File: src/rtl/gpr_pkg.sv
// Shared types and constants for the GPR writeback path.
// Latency: n/a (types, constants and one helper function only).
// Backpressure: n/a. Provides register/data widths, the $0 constant, the LU FIFO entry struct and a onehot helper.
package gpr_pkg;

  localparam int REG_AW   = 5;
  localparam int DATA_W   = 32;
  localparam int NUM_REGS = 32;

  localparam logic [REG_AW-1:0] REG_ZERO = '0;

  // One queued long-latency result; kill marks it as superseded by a younger pipeline write.
  typedef struct packed {
    logic [REG_AW-1:0] addr;
    logic [DATA_W-1:0] data;
    logic              kill;
  } wb_entry_t;

  function automatic logic [NUM_REGS-1:0] reg_onehot(input logic [REG_AW-1:0] a);
    logic [NUM_REGS-1:0] m;
    m    = '0;
    m[a] = 1'b1;
    return m;
  endfunction

endpackage

File: src/rtl/gpr_wb_arbiter_if.sv
// GPR write-port bundle: pipeline writeback, LU result handshake, GPR write port and hazard outputs.
// Latency: n/a (wires only).
// Backpressure: lu_ready back to the LU. master = arbiter side, slave = pipeline/LU/regfile side.
interface gpr_wb_arbiter_if;
  import gpr_pkg::*;

  logic                pipe_we;
  logic [REG_AW-1:0]   pipe_addr;
  logic [DATA_W-1:0]   pipe_data;
  logic                lu_valid;
  logic [REG_AW-1:0]   lu_addr;
  logic [DATA_W-1:0]   lu_data;
  logic                lu_ready;
  logic                WE;
  logic [REG_AW-1:0]   A3_WB;
  logic [DATA_W-1:0]   WD;
  logic [NUM_REGS-1:0] busy_mask;
  logic                stall_req;

  modport master (
    input  pipe_we, pipe_addr, pipe_data, lu_valid, lu_addr, lu_data,
    output lu_ready, WE, A3_WB, WD, busy_mask, stall_req
  );

  modport slave (
    output pipe_we, pipe_addr, pipe_data, lu_valid, lu_addr, lu_data,
    input  lu_ready, WE, A3_WB, WD, busy_mask, stall_req
  );

endinterface

File: src/rtl/gpr_wb_arbiter_wb_fifo.sv
// wb_fifo: LU result queue with per-entry kill bits matched against a register address.
// Latency: push visible at head the cycle after the edge; pop takes effect at the edge.
// Backpressure: full; push is ignored when full, pop ignored when empty.
// Ports: Clk/Reset; push + push_addr/push_data; pop; kill_en/kill_addr; full/empty; head entry; live/slot_addr per slot.
module wb_fifo
  import gpr_pkg::*;
#(
  parameter int DEPTH = 4
) (
  input  logic                         Clk,
  input  logic                         Reset,
  input  logic                         push,
  input  logic [REG_AW-1:0]            push_addr,
  input  logic [DATA_W-1:0]            push_data,
  input  logic                         pop,
  input  logic                         kill_en,
  input  logic [REG_AW-1:0]            kill_addr,
  output logic                         full,
  output logic                         empty,
  output wb_entry_t                    head,
  output logic [DEPTH-1:0]             live,
  output logic [DEPTH-1:0][REG_AW-1:0] slot_addr
);

  localparam int PW = $clog2(DEPTH);
  localparam int CW = PW + 1;

  logic [PW-1:0]     wr_ptr;
  logic [PW-1:0]     rd_ptr;
  logic [CW-1:0]     count;
  logic [DEPTH-1:0]  kill_q;
  logic [DEPTH-1:0]  occ;
  logic [REG_AW-1:0] addr_q [DEPTH];
  logic [DATA_W-1:0] data_q [DEPTH];
  logic              push_ok;
  logic              pop_ok;

  assign full    = (count == CW'(DEPTH));
  assign empty   = (count == '0);
  assign push_ok = push && !full;
  assign pop_ok  = pop && !empty;

  // A slot is occupied when its distance from the read pointer (mod DEPTH) is below count.
  always_comb begin
    logic [PW-1:0] off;
    occ       = '0;
    live      = '0;
    slot_addr = '0;
    off       = '0;
    for (int i = 0; i < DEPTH; i++) begin
      off          = PW'(i) - rd_ptr;
      occ[i]       = ({1'b0, off} < count);
      live[i]      = occ[i] && !kill_q[i];
      slot_addr[i] = addr_q[i];
    end
  end

  assign head = '{addr: addr_q[rd_ptr], data: data_q[rd_ptr], kill: kill_q[rd_ptr]};

  always_ff @(posedge Clk or posedge Reset) begin
    if (Reset) begin
      wr_ptr <= '0;
      rd_ptr <= '0;
      count  <= '0;
      kill_q <= '0;
    end else begin
      for (int i = 0; i < DEPTH; i++) begin
        if (kill_en && occ[i] && (addr_q[i] == kill_addr))
          kill_q[i] <= 1'b1;
      end
      // The tail slot is never occupied when push_ok, so this cannot undo a kill.
      if (push_ok) begin
        kill_q[wr_ptr] <= 1'b0;
        wr_ptr         <= wr_ptr + 1'b1;
      end
      if (pop_ok)
        rd_ptr <= rd_ptr + 1'b1;
      case ({push_ok, pop_ok})
        2'b10:   count <= count + 1'b1;
        2'b01:   count <= count - 1'b1;
        default: count <= count;
      endcase
    end
  end

  // Payload storage needs no reset: occupancy gates every use of it.
  always_ff @(posedge Clk) begin
    if (push_ok) begin
      addr_q[wr_ptr] <= push_addr;
      data_q[wr_ptr] <= push_data;
    end
  end

endmodule

File: src/rtl/gpr_wb_arbiter.sv
// GPR write-port master: merges MEM/WB writeback with buffered long-latency results into one write port.
// Latency: pipeline write same cycle; LU result earliest the cycle after acceptance.
// Backpressure: lu_ready = !full (no same-cycle pop credit); stall_req asks for a bubble when the head starves.
// Ports: Clk, Reset (async, active-high), bus (gpr_wb_arbiter_if.master).
module gpr_wb_arbiter
  import gpr_pkg::*;
#(
  parameter int DEPTH    = 4,
  parameter int MAX_WAIT = 7
) (
  input  logic Clk,
  input  logic Reset,
  gpr_wb_arbiter_if.master bus
);

  localparam int WW = $clog2(MAX_WAIT + 1);

  logic                         pipe_wr;
  logic                         head_vld;
  logic                         pop;
  logic                         push;
  logic                         fifo_full;
  logic                         fifo_empty;
  wb_entry_t                    head;
  logic [DEPTH-1:0]             live;
  logic [DEPTH-1:0][REG_AW-1:0] slot_addr;
  logic [WW-1:0]                wait_cnt;
  logic                         stall_q;

  // Writes to $0 are no-ops; gating with Reset keeps WE low while reset is held.
  assign pipe_wr  = bus.pipe_we && (bus.pipe_addr != REG_ZERO) && !Reset;
  assign head_vld = !fifo_empty;
  // Killed heads also pop here (with WE low) so draining is uniform.
  assign pop      = head_vld && !pipe_wr;
  // $0 results complete the handshake but are dropped.
  assign push     = bus.lu_valid && !fifo_full && (bus.lu_addr != REG_ZERO);

  assign bus.lu_ready  = !fifo_full;
  assign bus.stall_req = stall_q;

  wb_fifo #(.DEPTH(DEPTH)) u_fifo (
    .Clk       (Clk),
    .Reset     (Reset),
    .push      (push),
    .push_addr (bus.lu_addr),
    .push_data (bus.lu_data),
    .pop       (pop),
    .kill_en   (pipe_wr),
    .kill_addr (bus.pipe_addr),
    .full      (fifo_full),
    .empty     (fifo_empty),
    .head      (head),
    .live      (live),
    .slot_addr (slot_addr)
  );

  always_comb begin
    bus.WE    = 1'b0;
    bus.A3_WB = REG_ZERO;
    bus.WD    = '0;
    if (pipe_wr) begin
      bus.WE    = 1'b1;
      bus.A3_WB = bus.pipe_addr;
      bus.WD    = bus.pipe_data;
    end else if (pop && !head.kill) begin
      bus.WE    = 1'b1;
      bus.A3_WB = head.addr;
      bus.WD    = head.data;
    end
  end

  // Built purely from FIFO state: no combinational path from the lu_* inputs.
  always_comb begin
    bus.busy_mask = '0;
    for (int i = 0; i < DEPTH; i++) begin
      if (live[i])
        bus.busy_mask = bus.busy_mask | reg_onehot(slot_addr[i]);
    end
  end

  // A valid head that does not pop is necessarily blocked by a pipeline write.
  always_ff @(posedge Clk or posedge Reset) begin
    if (Reset) begin
      wait_cnt <= '0;
      stall_q  <= 1'b0;
    end else if (!head_vld || pop) begin
      wait_cnt <= '0;
      stall_q  <= 1'b0;
    end else begin
      if (wait_cnt != WW'(MAX_WAIT))
        wait_cnt <= wait_cnt + 1'b1;
      if (wait_cnt == WW'(MAX_WAIT))
        stall_q <= 1'b1;
    end
  end

endmodule

File: src/flat_wrapper.sv
// flat-port wrapper written by rule: the top's interface ports become plain ports
module gpr_wb_arbiter_flat import gpr_pkg::*;
#(
  parameter int DEPTH    = 4,
  parameter int MAX_WAIT = 7
)
  (Clk, Reset, bus_pipe_we, bus_pipe_addr, bus_pipe_data, bus_lu_valid, bus_lu_addr, bus_lu_data, bus_lu_ready, bus_WE, bus_A3_WB, bus_WD, bus_busy_mask, bus_stall_req);
  gpr_wb_arbiter_if bus_i ();
  input  logic Clk;
  input  logic Reset;
  input wire logic [$bits(bus_i.pipe_we)-1:0] bus_pipe_we;
  input wire logic [$bits(bus_i.pipe_addr)-1:0] bus_pipe_addr;
  input wire logic [$bits(bus_i.pipe_data)-1:0] bus_pipe_data;
  input wire logic [$bits(bus_i.lu_valid)-1:0] bus_lu_valid;
  input wire logic [$bits(bus_i.lu_addr)-1:0] bus_lu_addr;
  input wire logic [$bits(bus_i.lu_data)-1:0] bus_lu_data;
  output wire logic [$bits(bus_i.lu_ready)-1:0] bus_lu_ready;
  output wire logic [$bits(bus_i.WE)-1:0] bus_WE;
  output wire logic [$bits(bus_i.A3_WB)-1:0] bus_A3_WB;
  output wire logic [$bits(bus_i.WD)-1:0] bus_WD;
  output wire logic [$bits(bus_i.busy_mask)-1:0] bus_busy_mask;
  output wire logic [$bits(bus_i.stall_req)-1:0] bus_stall_req;
  assign bus_i.pipe_we = bus_pipe_we;
  assign bus_i.pipe_addr = bus_pipe_addr;
  assign bus_i.pipe_data = bus_pipe_data;
  assign bus_i.lu_valid = bus_lu_valid;
  assign bus_i.lu_addr = bus_lu_addr;
  assign bus_i.lu_data = bus_lu_data;
  assign bus_lu_ready = bus_i.lu_ready;
  assign bus_WE = bus_i.WE;
  assign bus_A3_WB = bus_i.A3_WB;
  assign bus_WD = bus_i.WD;
  assign bus_busy_mask = bus_i.busy_mask;
  assign bus_stall_req = bus_i.stall_req;
  gpr_wb_arbiter #(.DEPTH(DEPTH), .MAX_WAIT(MAX_WAIT)) u_core (.Clk(Clk), .Reset(Reset), .bus(bus_i));
endmodule
File: config.mk
export PLATFORM = ihp-sg13g2
export DESIGN_NAME = gpr_wb_arbiter_flat
export DESIGN_NICKNAME = d
export VERILOG_FILES = /design/src/rtl/gpr_pkg.sv /design/src/rtl/gpr_wb_arbiter_if.sv /design/src/rtl/gpr_wb_arbiter_wb_fifo.sv /design/src/rtl/gpr_wb_arbiter.sv /design/src/flat_wrapper.sv
export SDC_FILE = /design/constraint.sdc
export NUM_CORES = 1
export LEC_CHECK = 0
export BUFFER_PORTS_ARGS = -buffer_cell sg13g2_buf_4
export CAP_MARGIN = 30
export CORE_ASPECT_RATIO = 1.2
export CORE_MARGIN = 20
export CORE_UTILIZATION = 63
export DETAILED_ROUTE_END_ITERATION = 8
export MAX_ROUTING_LAYER = Metal4
export PLACE_DENSITY = 0.95
export SLEW_MARGIN = 20
export SYNTH_ARGS = -nofsm -noshare
export SYNTH_HDL_FRONTEND = slang
export SYNTH_SLANG_ARGS = --single-unit
File: constraint.sdc
create_clock -name Clk -period 2.7 [get_ports Clk]
set_clock_uncertainty 0.1 [all_clocks]
set_input_delay 0.405 -clock Clk [delete_from_list [all_inputs] [get_ports Clk]]
set_output_delay 0.405 -clock Clk [all_outputs]
set_load 0.005 [all_outputs]
File: ihp-sg13g2_excerpts/config.mk
# From ihp-sg13g2/config.mk (excerpt)
# The design's config.mk overrides what is set with ?=.
export DONT_USE_CELLS += \
sg13g2_lgcp_1 \
sg13g2_sighold \
sg13g2_slgcp_1 \
sg13g2_dfrbp_2
export IO_PLACER_V ?= Metal2
export IO_PLACER_H ?= Metal3
export MIN_ROUTING_LAYER    ?= Metal2
export MAX_ROUTING_LAYER    ?= Metal5
File: ihp-sg13g2_excerpts/tech.lef
# From ihp-sg13g2/lef/sg13g2_tech.lef (excerpt)
LAYER Metal1
  TYPE ROUTING ;
  DIRECTION HORIZONTAL ;
  PITCH 0.42 ;
  WIDTH 0.16 ;
END Metal1
LAYER Metal2
  TYPE ROUTING ;
  DIRECTION VERTICAL ;
  PITCH 0.48 ;
  WIDTH 0.20 ;
END Metal2
LAYER Metal3
  TYPE ROUTING ;
  DIRECTION HORIZONTAL ;
  PITCH 0.42 ;
  WIDTH 0.20 ;
END Metal3
LAYER Metal4
  TYPE ROUTING ;
  DIRECTION VERTICAL ;
  PITCH 0.48 ;
  WIDTH 0.20 ;
END Metal4
LAYER Metal5
  TYPE ROUTING ;
  DIRECTION HORIZONTAL ;
  PITCH 0.42 ;
  WIDTH 0.20 ;
END Metal5
# From ihp-sg13g2/lef/sg13g2_stdcell.lef (excerpt)
SITE CoreSite
  CLASS CORE ;
  SIZE 0.48 BY 3.78 ;
END CoreSite
File: ihp-sg13g2_excerpts/setRC.tcl
# From ihp-sg13g2/setRC.tcl (excerpt)
# kohm/um and pF/um, for estimates until the routed wires are extracted.
set_layer_rc -layer Metal2 -resistance 2.53519E-03 -capacitance 1.69121E-04
set_layer_rc -layer Metal3 -resistance 1.54329E-03 -capacitance 1.82832E-04
set_layer_rc -layer Metal4 -resistance 6.31424E-04 -capacitance 1.66454E-04
set_layer_rc -layer Metal5 -resistance 6.84051E-04 -capacitance 8.57431E-05
set_wire_rc -signal -resistance 2.07259E-03 -capacitance 1.73072E-04
set_wire_rc -clock -resistance 2.48603E-03 -capacitance 1.44812E-04
File: ihp-sg13g2_excerpts/cells.lib
/* Excerpt of the cell library that the flow read, with its values unchanged. Cells: for some kinds
   of gate, the type with the most instances after synthesis of the first run. Some cells of the
   worst setup path after layout of the first run are included. Delay tables are given for some arcs
   of that path, cut to the rows and columns near its slews and loads. Of an arc's conditions, only
   those that set its delay on the path are kept. Other cells, attributes and tables are omitted. */
/* ihp-sg13g2/lib/sg13g2_stdcell_typ_1p20V_25C.lib */
library (sg13g2_stdcell_typ_1p20V_25C) {
  delay_model : table_lookup;
  capacitive_load_unit (1,pf);
  leakage_power_unit : "1pW";
  time_unit : "1ns";
  voltage_unit : "1V";
  nom_temperature : 25;
  nom_voltage : 1.2;
  operating_conditions (sg13g2_stdcell_typ_1p20V_25C) {
    process : 1;
    temperature : 25;
    voltage : 1.2;
  }
  lu_table_template (TIMING_DELAY_7x7ds1) {
    variable_1 : input_net_transition;
    variable_2 : total_output_net_capacitance;
  }
  cell (sg13g2_a221oi_1) {
    area : 14.5152;
    pin (Y) {
      direction : "output";
      function : "!((A1*A2)+(B1*B2)+C1)";
      timing () {
        related_pin : "B1";
        timing_sense : negative_unate;
        timing_type : combinational;
        when : "(A1 * !A2 * B2 * !C1)";
        cell_fall (TIMING_DELAY_7x7ds1) {
          index_1 ("0.0966, 0.174, 0.3294");
          index_2 ("0.001, 0.0234, 0.039, 0.0648");
          values ( \
            "0.0772352, 0.182867, 0.247744, 0.354006", \
            "0.0973099, 0.22022, 0.288454, 0.39594", \
            "0.125271, 0.279726, 0.35872, 0.474954" \
          );
        }
      }
    }
    pin (A1) {
      direction : "input";
      capacitance : 0.00296655;
    }
    pin (A2) {
      direction : "input";
      capacitance : 0.00300247;
    }
    pin (B1) {
      direction : "input";
      capacitance : 0.00292453;
    }
    pin (B2) {
      direction : "input";
      capacitance : 0.00302059;
    }
    pin (C1) {
      direction : "input";
      capacitance : 0.0028559;
    }
  }
  cell (sg13g2_and2_1) {
    area : 9.072;
    cell_leakage_power : 137.61;
    pin (X) {
      direction : "output";
      function : "(A*B)";
    }
    pin (A) {
      direction : "input";
      capacitance : 0.00254256;
    }
    pin (B) {
      direction : "input";
      capacitance : 0.00253612;
    }
  }
  cell (sg13g2_buf_1) {
    area : 7.2576;
    cell_leakage_power : 110.317;
    pin (X) {
      direction : "output";
      function : "A";
      timing () {
        related_pin : "A";
        timing_sense : positive_unate;
        timing_type : combinational;
        cell_fall (TIMING_DELAY_7x7ds1) {
          index_1 ("0.0966, 0.174");
          index_2 ("0.0234, 0.039");
          values ( \
            "0.142136, 0.177085", \
            "0.163464, 0.198522" \
          );
        }
      }
    }
    pin (A) {
      direction : "input";
      capacitance : 0.00226339;
    }
  }
  cell (sg13g2_dfrbpq_1) {
    area : 48.9888;
    cell_leakage_power : 510.516;
    pin (Q) {
      direction : "output";
      function : "IQ";
      timing () {
        related_pin : "CLK";
        timing_sense : non_unate;
        timing_type : rising_edge;
        cell_fall (TIMING_DELAY_7x7ds1) {
          index_1 ("0.0186, 0.0966");
          index_2 ("0.0234, 0.039");
          values ( \
            "0.209118, 0.243731", \
            "0.246853, 0.281603" \
          );
        }
      }
    }
    pin (CLK) {
      direction : "input";
      capacitance : 0.00276968;
    }
    pin (D) {
      direction : "input";
      capacitance : 0.00141962;
    }
    pin (RESET_B) {
      direction : "input";
      capacitance : 0.00508666;
    }
    ff (IQ,IQN) {
      clear : "RESET_B'";
      clocked_on : "CLK";
      next_state : "D";
    }
  }
  cell (sg13g2_mux2_1) {
    area : 18.144;
    cell_leakage_power : 246.339;
    pin (X) {
      direction : "output";
      function : "(!S*A0)+(S*A1)";
    }
    pin (A0) {
      direction : "input";
      capacitance : 0.00278055;
    }
    pin (A1) {
      direction : "input";
      capacitance : 0.00288461;
    }
    pin (S) {
      direction : "input";
      capacitance : 0.00505031;
    }
  }
  cell (sg13g2_nor2_1) {
    area : 7.2576;
    cell_leakage_power : 82.9235;
    pin (Y) {
      direction : "output";
      function : "!(A+B)";
    }
    pin (A) {
      direction : "input";
      capacitance : 0.00304068;
    }
    pin (B) {
      direction : "input";
      capacitance : 0.00291906;
    }
  }
  cell (sg13g2_o21ai_1) {
    area : 9.072;
    pin (Y) {
      direction : "output";
      function : "!((A1+A2)*B1)";
      timing () {
        related_pin : "B1";
        timing_sense : negative_unate;
        timing_type : combinational;
        when : "(!A1 * A2)";
        cell_rise (TIMING_DELAY_7x7ds1) {
          index_1 ("0.0186, 0.0966, 0.174");
          index_2 ("0.001, 0.0234");
          values ( \
            "0.0262113, 0.103863", \
            "0.049992, 0.147256", \
            "0.0625123, 0.18345" \
          );
        }
      }
    }
    pin (A1) {
      direction : "input";
      capacitance : 0.00337155;
    }
    pin (A2) {
      direction : "input";
      capacitance : 0.0033406;
    }
    pin (B1) {
      direction : "input";
      capacitance : 0.00320963;
    }
  }
}
-- Use of the excerpt's cells after synthesis of the first run
- instances and area (cell ; number ; area of all instances (µm²)):
    dfrbpq_1 ; 163 ; 7985.2
    mux2_1 ; 147 ; 2667.2
    nor2_1 ; 93 ; 675.0
    buf_1 ; 44 ; 319.3
    and2_1 ; 41 ; 372.0
    o21ai_1 ; 20 ; 181.4
    a221oi_1 ; 4 ; 58.1
    other types (29) ; 344 ; 4978.6
    total ; 856 ; 17236.7

-- Worst setup path after layout of the first run, arc by arc
Extracted parasitics: loads include the wires, and delays are computed at the effective capacitance, not at the whole load.
- path type: reg2out
- launch clock arrival: 0.3669 ns
- arc by arc (cell ; timing arc ; edges ; wire delay to the input (ns) ; input transition (ns) ; load capacitance (pF) ; cell delay (ns) ; output arrival (ns)):
    dfrbpq_1 ; CLK -> Q ; rise -> fall ; 0.0000 ; 0.0286 ; 0.0334 ; 0.2360 ; 0.6029
    buf_1 ; A -> X ; fall -> fall ; 0.0003 ; 0.1077 ; 0.0353 ; 0.1714 ; 0.7746
    o21ai_1 ; B1 -> Y ; fall -> rise ; 0.0005 ; 0.1153 ; 0.0155 ; 0.1194 ; 0.8945
    a221oi_1 ; B1 -> Y ; rise -> fall ; 0.0002 ; 0.1849 ; 0.0234 ; 0.2243 ; 1.1190
    o21ai_1 ; A2 -> Y ; fall -> rise ; 0.0004 ; 0.1819 ; 0.0576 ; 0.5255 ; 1.6449
    nor2_1 ; A -> Y ; rise -> fall ; 0.0016 ; 0.5828 ; 0.0038 ; 0.1296 ; 1.7762
    or4_1 ; A -> X ; fall -> fall ; 0.0000 ; 0.1012 ; 0.0059 ; 0.2326 ; 2.0088
    buf_4 ; A -> X ; fall -> fall ; 0.0001 ; 0.0498 ; 0.0089 ; 0.0829 ; 2.0918
- data arrival time: 2.0919 ns
- required time: 2.1950 ns
- path slack: 0.1031 ns

==> results of run 1 <==
==> report_power, final <==
part | switching, mW | internal [mW]
registers | 0.632 | 4.89
clock network | 0.825 | 1.76
logic | 2.15 | 2.64
total | 3.60 | 9.30
==> state kept, by name, summed over array words and instances, names as in the netlist <==
| register | flops |
|---|---|
| u_core.u_fifo.data_q | 128 |
| u_core.u_fifo.rd_ptr | 2 |
| u_core.u_fifo.count | 3 |
| u_core.u_fifo.kill_q | 4 |
| u_core.u_fifo.addr_q | 20 |
| u_core.wait_cnt | 3 |
| u_core.u_fifo.wr_ptr | 2 |
| u_core.bus.stall_req | 1 |
==> worst max-delay path, cell delays in order (launching register included) <==
cell and delay [ns]:
dfrbpq_1 0.24, buf_1 0.17, o21ai_1 0.12, a221oi_1 0.22
o21ai_1 0.53, nor2_1 0.13, or4_1 0.23, buf_4 0.08
==> cell usage after synthesis (all sizes together), types with 11 or more instances <==
cell type    n
a21o        37
and2        41
buf         90
dfrbpq     163
inv         18
mux2       147
mux4        38
nand2       20
nand2b      16
nor2        96
nor3        47
nor4        12
o21ai       20
or4         31
xnor2       11
xor2        16
==> area by class of cell <==
cell class | instances | area (sq um)
clock buffer | 49 | 1500
sequential | 163 | 7990
clock inverter | 3 | 16.3
timing repair buffer | 221 | 2720
multi-input combinational | 584 | 8120
inverter | 18 | 98.0
tie | 148 | 1070
fill | 940 | 5270
==> kinds of logic (layout without fill, tap and decap cells) <==
kind of cell / Yosys count / count (layout) / synth area share, %
mux: 185 / 185 / 23.9
xor+xnor: 27 / 27 / 2.27
flops: 163 / 163 / 46.3
compound gates: 70 / 70 / 4.61
buf+inv: 108 / 291 / 6.55
simple gates: 302 / 302 / 16.3
other cells: 1 / 148 / 0.0421
==> stage by stage <==
stage	setup TNS, ns	worst slack, ns	hold WS (ns)	power, mW
3_3_place_gp	0	0.543	0.184	9.86
3_5_place_dp	0	0.473	0.199	10.0
5_1_grt	-0.0168	-0.0114	0.102	13.4
4_1_cts	0	0.00640	0.117	12.8
6_report	0	0.103	0.134	12.9
2_1_floorplan	0	0.935	0.175	8.55
==> routing by layer <==
metal | global-route usage [%] | part of all wire (%) | routed length (um)
Metal2 | 36.8 | 52 | 22200
Metal3 | 17.6 | 39 | 16400
Metal4 | 1.46 | 9.0 | 3820
Metal5 | - | 0 | 0
==> repair_timing <==
action	CTS	global route
pin swaps	0	2
setup endpoints to repair	1	32
gates resized for setup	1	3
setup buffers	0	4
==> path summary, 6_finish.rpt <==
path	end	slack, ns	depth (start not counted)
setup / recovery	bus_busy_mask[25]	0.10	7
hold / removal	u_core.u_fifo.data_q[0][8]	0.13	2
setup reg to reg	u_core.u_fifo.data_q[0][16]	0.59	7
hold reg to reg	u_core.bus.stall_req	0.20	2
max in group asynchronous	u_core.u_fifo.count[0]	1.85	3
min in group asynchronous	u_core.bus.stall_req	0.36	2
==> flow_summary.ini, run 1 <==
[sta]
fmax_mhz = 385
drv_fanout = 1
final_max_slew_viol_count = 0
fin_crit_ns = 2.60
fin_crit_sh_pct = 96.2
max_slew.worst_pin.slew_ns = 0.583
finalHoldViolations = 0
slew_headroom_pct = 76.8
setup_viol = 0

[pwr]
cellLeakagePower_nw = 526
ir_drop_mv = 7.02
power.density_nw_per_um2 = 600

[drt]
drt_wl_total_um = 42400
drtPass1Iterations = 5
drc = 0
dr.first_iter.drc_count = 687
ant_nets = 0
wl_per_cell_um = 35.8
viasPerCell = 6.85
via_count = 8128

[placed_design]
routabilityCongestion = 0.735
hpwl_um = 29100
dpl_cell_area_sq_um = 19900
dp.cells = 1130
port_buffers = 149

[run]
cap_violations = 0

[final_layout]
layout_common_cells = dfrbpq_1, buf_4, tiehi, mux2_1, nor2_1
mostFrequentLayoutCell = dfrbpq_1
final_cells = 1186
final_nets = 1263
areaGrowthSynthToFinish_pct = 24.8
final_core_util_pct = 80.3
fin_area_sq_um = 21500
diodes = 0
drive_above_1_share_pct = 17.9

[synthesis]
synth_top_flop_cell = dfrbpq_1
ys_ff_latch = 163
synth.cell_area_sq_um = 17200
yosys-top-cells-area = dfrbpq_1, mux2_1, mux4_1
syn_inst = 856
syn_area_per_cell_sq_um = 20.1
yosysWarningCount = 1
synth_top_area_share_pct = 46.3
yosys.area.top_type = dfrbpq_1
yosysSeqAreaShare_pct = 46.3
ys_types = 36

[clocking]
cts.reportedPaths.clkPinSlew_ns = 0.03
cts_tree = built
cts.path.max_buffers = 3
cts_hold_buffers = 0
clkLatencyLatePin_ns = 0.37
cts_root_buf = buf_8
cts.sinks = 163
cts_made_buffers = 49
htreeDepth = 5

[global_routing]
grt-ovfl-total = 0
grt_pass1_vias = 7922
grt_max_degree = 17
antenna_found_initial = 0
grtUsageTotal_pct = 18.5
grt_first_pass_wirelength_um = 62800

[run_status]
outcome = complete, but fails checks
violations = fanout limit

[die]
tap_cells = 0
rows = 47
core_area_sq_um = 26800
die_area_sq_um = 42200
ioPinCount = 150
initial_core_util_pct = 64.4
die_x_um = 191
die_h_um = 221

[worst_setup_path]
startpoint = u_core.u_fifo.count[1]
cp.arrival_ns = 2.09
critPathKind = reg -> out
cp_max_fo = 8
endpoint_kind = output port
r2r-start = u_core.u_fifo.count[2]
start_kind = flip-flop
worstPathRequired_ns = 2.19

[worst_hold_path]
hold_path.startpoint = bus_lu_data[8]
hold_class = in -> reg
(Power assumes the default switching activity.)
==> inputs of run 2 (changes only) <==
--- a/config.mk
+++ b/config.mk
@@ -9,10 +9,10 @@
 export CAP_MARGIN = 30
 export CORE_ASPECT_RATIO = 1.2
 export CORE_MARGIN = 20
-export CORE_UTILIZATION = 63
+export CORE_UTILIZATION = 53
 export DETAILED_ROUTE_END_ITERATION = 8
 export MAX_ROUTING_LAYER = Metal4
-export PLACE_DENSITY = 0.95
+export PLACE_DENSITY = 0.87
 export SLEW_MARGIN = 20
 export SYNTH_ARGS = -nofsm -noshare
 export SYNTH_HDL_FRONTEND = slang
==> constraint.sdc (replaced) <==
create_clock -name Clk -period 2.2 [get_ports Clk]
set_clock_uncertainty 0.1 [all_clocks]
set_input_delay 0.33 -clock Clk [delete_from_list [all_inputs] [get_ports Clk]]
set_output_delay 0.33 -clock Clk [all_outputs]
set_load 0.005 [all_outputs]
==> run 2 against run 1 <==
Net effect:
- the flow still finishes with violations (fanout limit)
- die area increased by 15%
- clock power increased by 22%
- largest power group unchanged
- critical endpoint is now bus_busy_mask[18]
- clock-buffer cell count unchanged
==> flow_summary.ini, run 2 (synthesis results as in run 1) <==
[run_status]
outcome = complete, but fails checks
violations = fanout limit

[clocking]
cts_root_buf = buf_8
cts.path.max_buffers = 3
clkLatencyLatePin_ns = 0.37
cts.sinks = 163
cts_made_buffers = 49
htreeDepth = 5
cts.reportedPaths.clkPinSlew_ns = 0.03
cts_tree = built

[worst_setup_path]
slowest_delay_ns = 0.24
endpoint_kind = output port
cp.arrival_ns = 1.71
cp_num_buf_inv = 4
crit_slowest_cell = dfrbpq_2
path_cells = a22oi_1, o21ai_1, buf_1, nand3_1, buf_4, buf_1, nor4_1, or4_1, buf_4
worstPathRequired_ns = 1.77
start_kind = flip-flop
crit_family = buffers and inverters
cp_max_fo = 8
critPathKind = reg -> out

[die]
die_area_sq_um = 48600
tap_cells = 0
initial_core_util_pct = 54.5
core_area_sq_um = 31600
rows = 51
die_x_um = 205
ioPinCount = 150
die_h_um = 238

[sta]
finalHoldViolations = 0
final_max_slew_viol_count = 0
slew_headroom_pct = 82.4
fin_setup_tns_ns = 0
setup_viol = 0
fin_crit_ns = 2.14
max_slew.worst_pin.slew_ns = 0.441
drv_fanout = 1
fin_crit_sh_pct = 97.4
timing.hold.ws_ns = 0.0613
fmax_mhz = 466

[final_layout]
diodes = 0
drive_above_1_share_pct = 20.3
final_nets = 1286
layout_common_cells = dfrbpq_1, buf_4, tiehi, mux2_1, nor2_1
top_regs = u_core.u_fifo.data_q x128, u_core.u_fifo.addr_q x20, u_core.u_fifo.kill_q x4
mostFrequentLayoutCell = dfrbpq_1
areaGrowthSynthToFinish_pct = 26.6
top_register = u_core.u_fifo.data_q
final_core_util_pct = 69.0
largest_register_ffs = 128

[drt]
dr.first_iter.drc_count = 495
wl_per_cell_um = 32.1
drtPass1Iterations = 4
drt_wl_total_um = 38800
via_count = 7654
drc = 0
ant_nets = 0
viasPerCell = 6.33

[placed_design]
routabilityCongestion = 0.683
hpwl_um = 28300
port_buffers = 149

[pwr]
power.density_nw_per_um2 = 724
cellLeakagePower_nw = 801
ir_drop_mv = 10.1
power_mw = 15.8

[global_routing]
grt_first_pass_wirelength_um = 58200
grtUsageTotal_pct = 14.6
grt_pass1_vias = 7825
antenna_found_initial = 0
grt-ovfl-total = 0
grt_max_degree = 17

[worst_hold_path]
hold_class = in -> reg

[run]
cap_violations = 0
==> run 2: cell types whose count changed in the layout (fill, tap and decap cells not counted), moves of 2 or more <==
cell / change
buf_2: +17
buf_4: +8
buf_1: -4
dfrbpq_1: -4
dfrbpq_2: +4
buf_8: +2
==> run 2: metal layers <==
layer,wire length [um],GRT usage (%),vias to the layer above
Metal1,-,-,3751
Metal2,21400,29.3,3565
Metal3,15200,14.5,338
Metal4,2140,0.249,0
Metal5,0,-,-
==> run 2: worst register-to-register path: cells and delay by family, from the launching register on <==
kind / cells / stage delay, ns
buffers and inverters: 1 / 0.23
muxes: 1 / 0.19
DFF: 1 / 0.24
AOI/OAI and AO/OA: 1 / 0.39
and+or+nand+nor: 3 / 0.54
==> run 2: final cells by class <==
type | instances | area [sq um]
clock inverter | 3 | 16.3
multi-input combinational | 584 | 8130
clock buffer | 49 | 1500
tie | 148 | 1070
fill | 1380 | 9820
sequential | 163 | 7990
inverter | 18 | 98.0
timing repair buffer | 244 | 3000
==> run 2: power by group <==
group	internal (mW)	switching (mW)
logic	3.37	2.51
clock network	2.16	0.995
registers	6.01	0.752
total	11.5	4.26
==> run 2: what timing repair did <==
item,4_1_cts,5_1_grt
hold buffers,0,0
setup buffers,6,7
setup endpoints to repair,59,66
pin swaps,5,9
gates resized for setup,7,19
==> run 2: final timing paths <==
kind | start | to | slack (ns) | depth (start not counted)
max | u_core.u_fifo.count[1] | bus_busy_mask[18] | 0.06 | 9
max in group asynchronous | Reset | u_core.wait_cnt[1] | 1.38 | 3
min reg2reg | u_core.bus.stall_req | u_core.bus.stall_req | 0.20 | 2
min | bus_lu_data[6] | u_core.u_fifo.data_q[1][6] | 0.06 | 2
max reg2reg | u_core.u_fifo.count[1] | u_core.u_fifo.data_q[2][7] | 0.37 | 6
min in group asynchronous | Reset | u_core.u_fifo.kill_q[1] | 0.29 | 2
==> run 2: metrics by stage <==
step	setup slack (ns)	area, sq um	std cells
finish	0.0564	21800	1209
global route	-0.0546	21800	1209
CTS	0.00297	21700	1202
detailed placement	0.0834	20100	1144
global placement	0.189	20100	1144
floorplan	0.585	18300	1003
==> inputs of run 3 (changes only) <==
==> constraint.sdc (replaced) <==
create_clock -name Clk -period 2.2 [get_ports Clk]
set_clock_uncertainty 0.1 [all_clocks]
set_input_delay 0.11 -clock Clk [delete_from_list [all_inputs] [get_ports Clk]]
set_output_delay 0.11 -clock Clk [all_outputs]
set_load 0.005 [all_outputs]
==> run 3 against run 2 <==
Net effect:
- the run still ends with fanout limit unresolved
- die area stayed put
- cell count rose by 3.2%
- setup slack better by 0.058 ns
- global-route usage rose by 0.10 points
- register-to-register slack worse by 0.14 ns
- power increased by 0.40%
- design area rose by 3.1%
- wire length increased by 0.24%
- largest power group unchanged
==> flow_summary.ini, run 3 (synthesis results as in run 1) <==
[die]
initial_core_util_pct = 54.5
tap_cells = 0
die_area_sq_um = 48600
rows = 51
die_x_um = 205
core_area_sq_um = 31600
die_h_um = 238
ioPinCount = 150

[clocking]
cts.reportedPaths.clkPinSlew_ns = 0.02
cts_root_buf = buf_8
cts_made_buffers = 49
cts.path.max_buffers = 3
clkLatencyLatePin_ns = 0.37
cts.sinks = 163
cts_tree = built
htreeDepth = 5

[sta]
max_slew.worst_pin.slew_ns = 0.458
fin_crit_ns = 2.09
fmax_mhz = 480
finalHoldViolations = 0
slew_headroom_pct = 81.7
fin_crit_sh_pct = 94.8
rsz0062_at_grt = false
fin_setup_tns_ns = 0
setup_viol = 0
drv_fanout = 1
final_max_slew_viol_count = 0

[drt]
via_count = 7877
viasPerCell = 6.31
drt_wl_total_um = 38900
metal4WireLength_um = 2310
drtPass1Iterations = 4
wl_per_cell_um = 31.2
dr_wl_metal3_um = 15200
dr.first_iter.drc_count = 508
wl_metal2_um = 21400
ant_nets = 0
drc = 0

[global_routing]
grt-ovfl-total = 0
grt_pass1_vias = 8017
grt_first_pass_wirelength_um = 59400
grtUsageTotal_pct = 14.8
grt_max_degree = 17
antenna_found_initial = 0

[worst_setup_path]
cp_num_buf_inv = 6
critPathKind = in -> out
cp_max_fo = 8
endpoint_kind = output port
path_cells = dlygate4sd3_1, buf_4, nor3_1, a21oi_1, buf_1, buf_1, buf_1, and2_1, a21o_1, buf_4
slowest_delay_ns = 0.37
crit_top_cell = buf_1
start_kind = input port
crit_slowest_cell = dlygate4sd3_1
worstPathRequired_ns = 1.99
crit_family = buffers and inverters
cp.arrival_ns = 1.88

[run_status]
outcome = complete, but fails checks
violations = fanout limit

[final_layout]
top_register = u_core.u_fifo.data_q
areaGrowthSynthToFinish_pct = 30.5
top_regs = u_core.u_fifo.data_q x128, u_core.u_fifo.addr_q x20, u_core.u_fifo.kill_q x4
diodes = 0
mostFrequentLayoutCell = dfrbpq_1
final_nets = 1325
final_cells = 1248
layout_common_cells = dfrbpq_1, buf_4, tiehi, mux2_1, nor2_1
drive_above_1_share_pct = 18.8
fin_area_sq_um = 22500
largest_register_ffs = 128

[worst_hold_path]
hold_class = in -> reg

[pwr]
ir_drop_mv = 4.96
cellLeakagePower_nw = 796
power.density_nw_per_um2 = 705

[run]
cap_violations = 0

[placed_design]
port_buffers = 149
routabilityCongestion = 0.676
dpl_cell_area_sq_um = 20000
dp.cells = 1138
hpwl_um = 27800
==> run 3: changes by cell type in the layout (fill, tap and decap cells not counted) <==
cell,change
dlygate4sd3_1,+42
buf_4,-7
buf_2,-5
buf_8,+5
buf_1,+4
dfrbpq_1,+4
dfrbpq_2,-4
nor3_1,-1
nor3_2,+1
nor4_1,+1
nor4_2,-1
==> run 3: final cells by class <==
cell class | count | area, sq um
Multi-Input combinational cell | 584 | 8130
Tie cell | 148 | 1070
Inverter | 18 | 98.0
Clock buffer | 49 | 1500
Fill cell | 1229 | 9150
Clock inverter | 3 | 16.3
Timing Repair Buffer | 283 | 3690
Sequential cell | 163 | 7990
==> run 3: where the power goes <==
part / switching (mW) / internal, mW
Sequential: 0.741 / 6.01
Clock: 0.979 / 2.16
Combinational: 2.54 / 3.44
==> run 3: what timing repair did <==
action,in CTS,in global routing
resized for setup,2,4
setup buffers,1,15
pin swaps,1,10
hold buffers,42,0
endpoints found under the setup margin,41,53
endpoints found under the hold margin,151,0
==> run 3: path summary, 6_finish.rpt <==
path	from	to	slack (ns)	cells past startpoint
min	bus_pipe_addr[4]	u_core.u_fifo.kill_q[1]	0.04	5
min in group asynchronous	Reset	u_core.u_fifo.kill_q[2]	0.06	2
max	bus_pipe_addr[3]	bus_WD[16]	0.11	10
max reg2reg	u_core.u_fifo.count[1]	u_core.u_fifo.addr_q[3][4]	0.23	6
min reg2reg	u_core.bus.stall_req	u_core.bus.stall_req	0.19	2
max in group asynchronous	Reset	u_core.u_fifo.rd_ptr[1]	1.62	3
==> run 3: worst min-delay path, cell delays in order <==
cell	delay, ns
buf_4	0.09
xnor2_1	0.06
nand4_1	0.05
o21ai_1	0.08
and2_1	0.08
==> run 3: per-stage QoR <==
| step | setup slack [ns] | hold WS, ns | power [mW] | utilization [%] |
|---|---|---|---|---|
| finish | 0.115 | 0.0417 | 15.9 | 71.1 |
| global route | 0.0107 | 0.0384 | 16.5 | 71.1 |
| CTS | 0.0143 | 0.0126 | 15.6 | 70.4 |
| detailed placement | 0.194 | 0.188 | 12.3 | 63.3 |
| global placement | 0.215 | 0.185 | 12.2 | 63.3 |
| floorplan | 0.862 | 0.133 | 10.5 | - |
==> run 3: per-layer routing <==
metal   up-vias  GRT usage (%)  part of all wire (%)
Metal1     3832              -                     -
Metal2     3699           29.2                    55
Metal3      346           14.6                    39
Metal4        0          0.545                   5.9
Metal5        -              -                     0
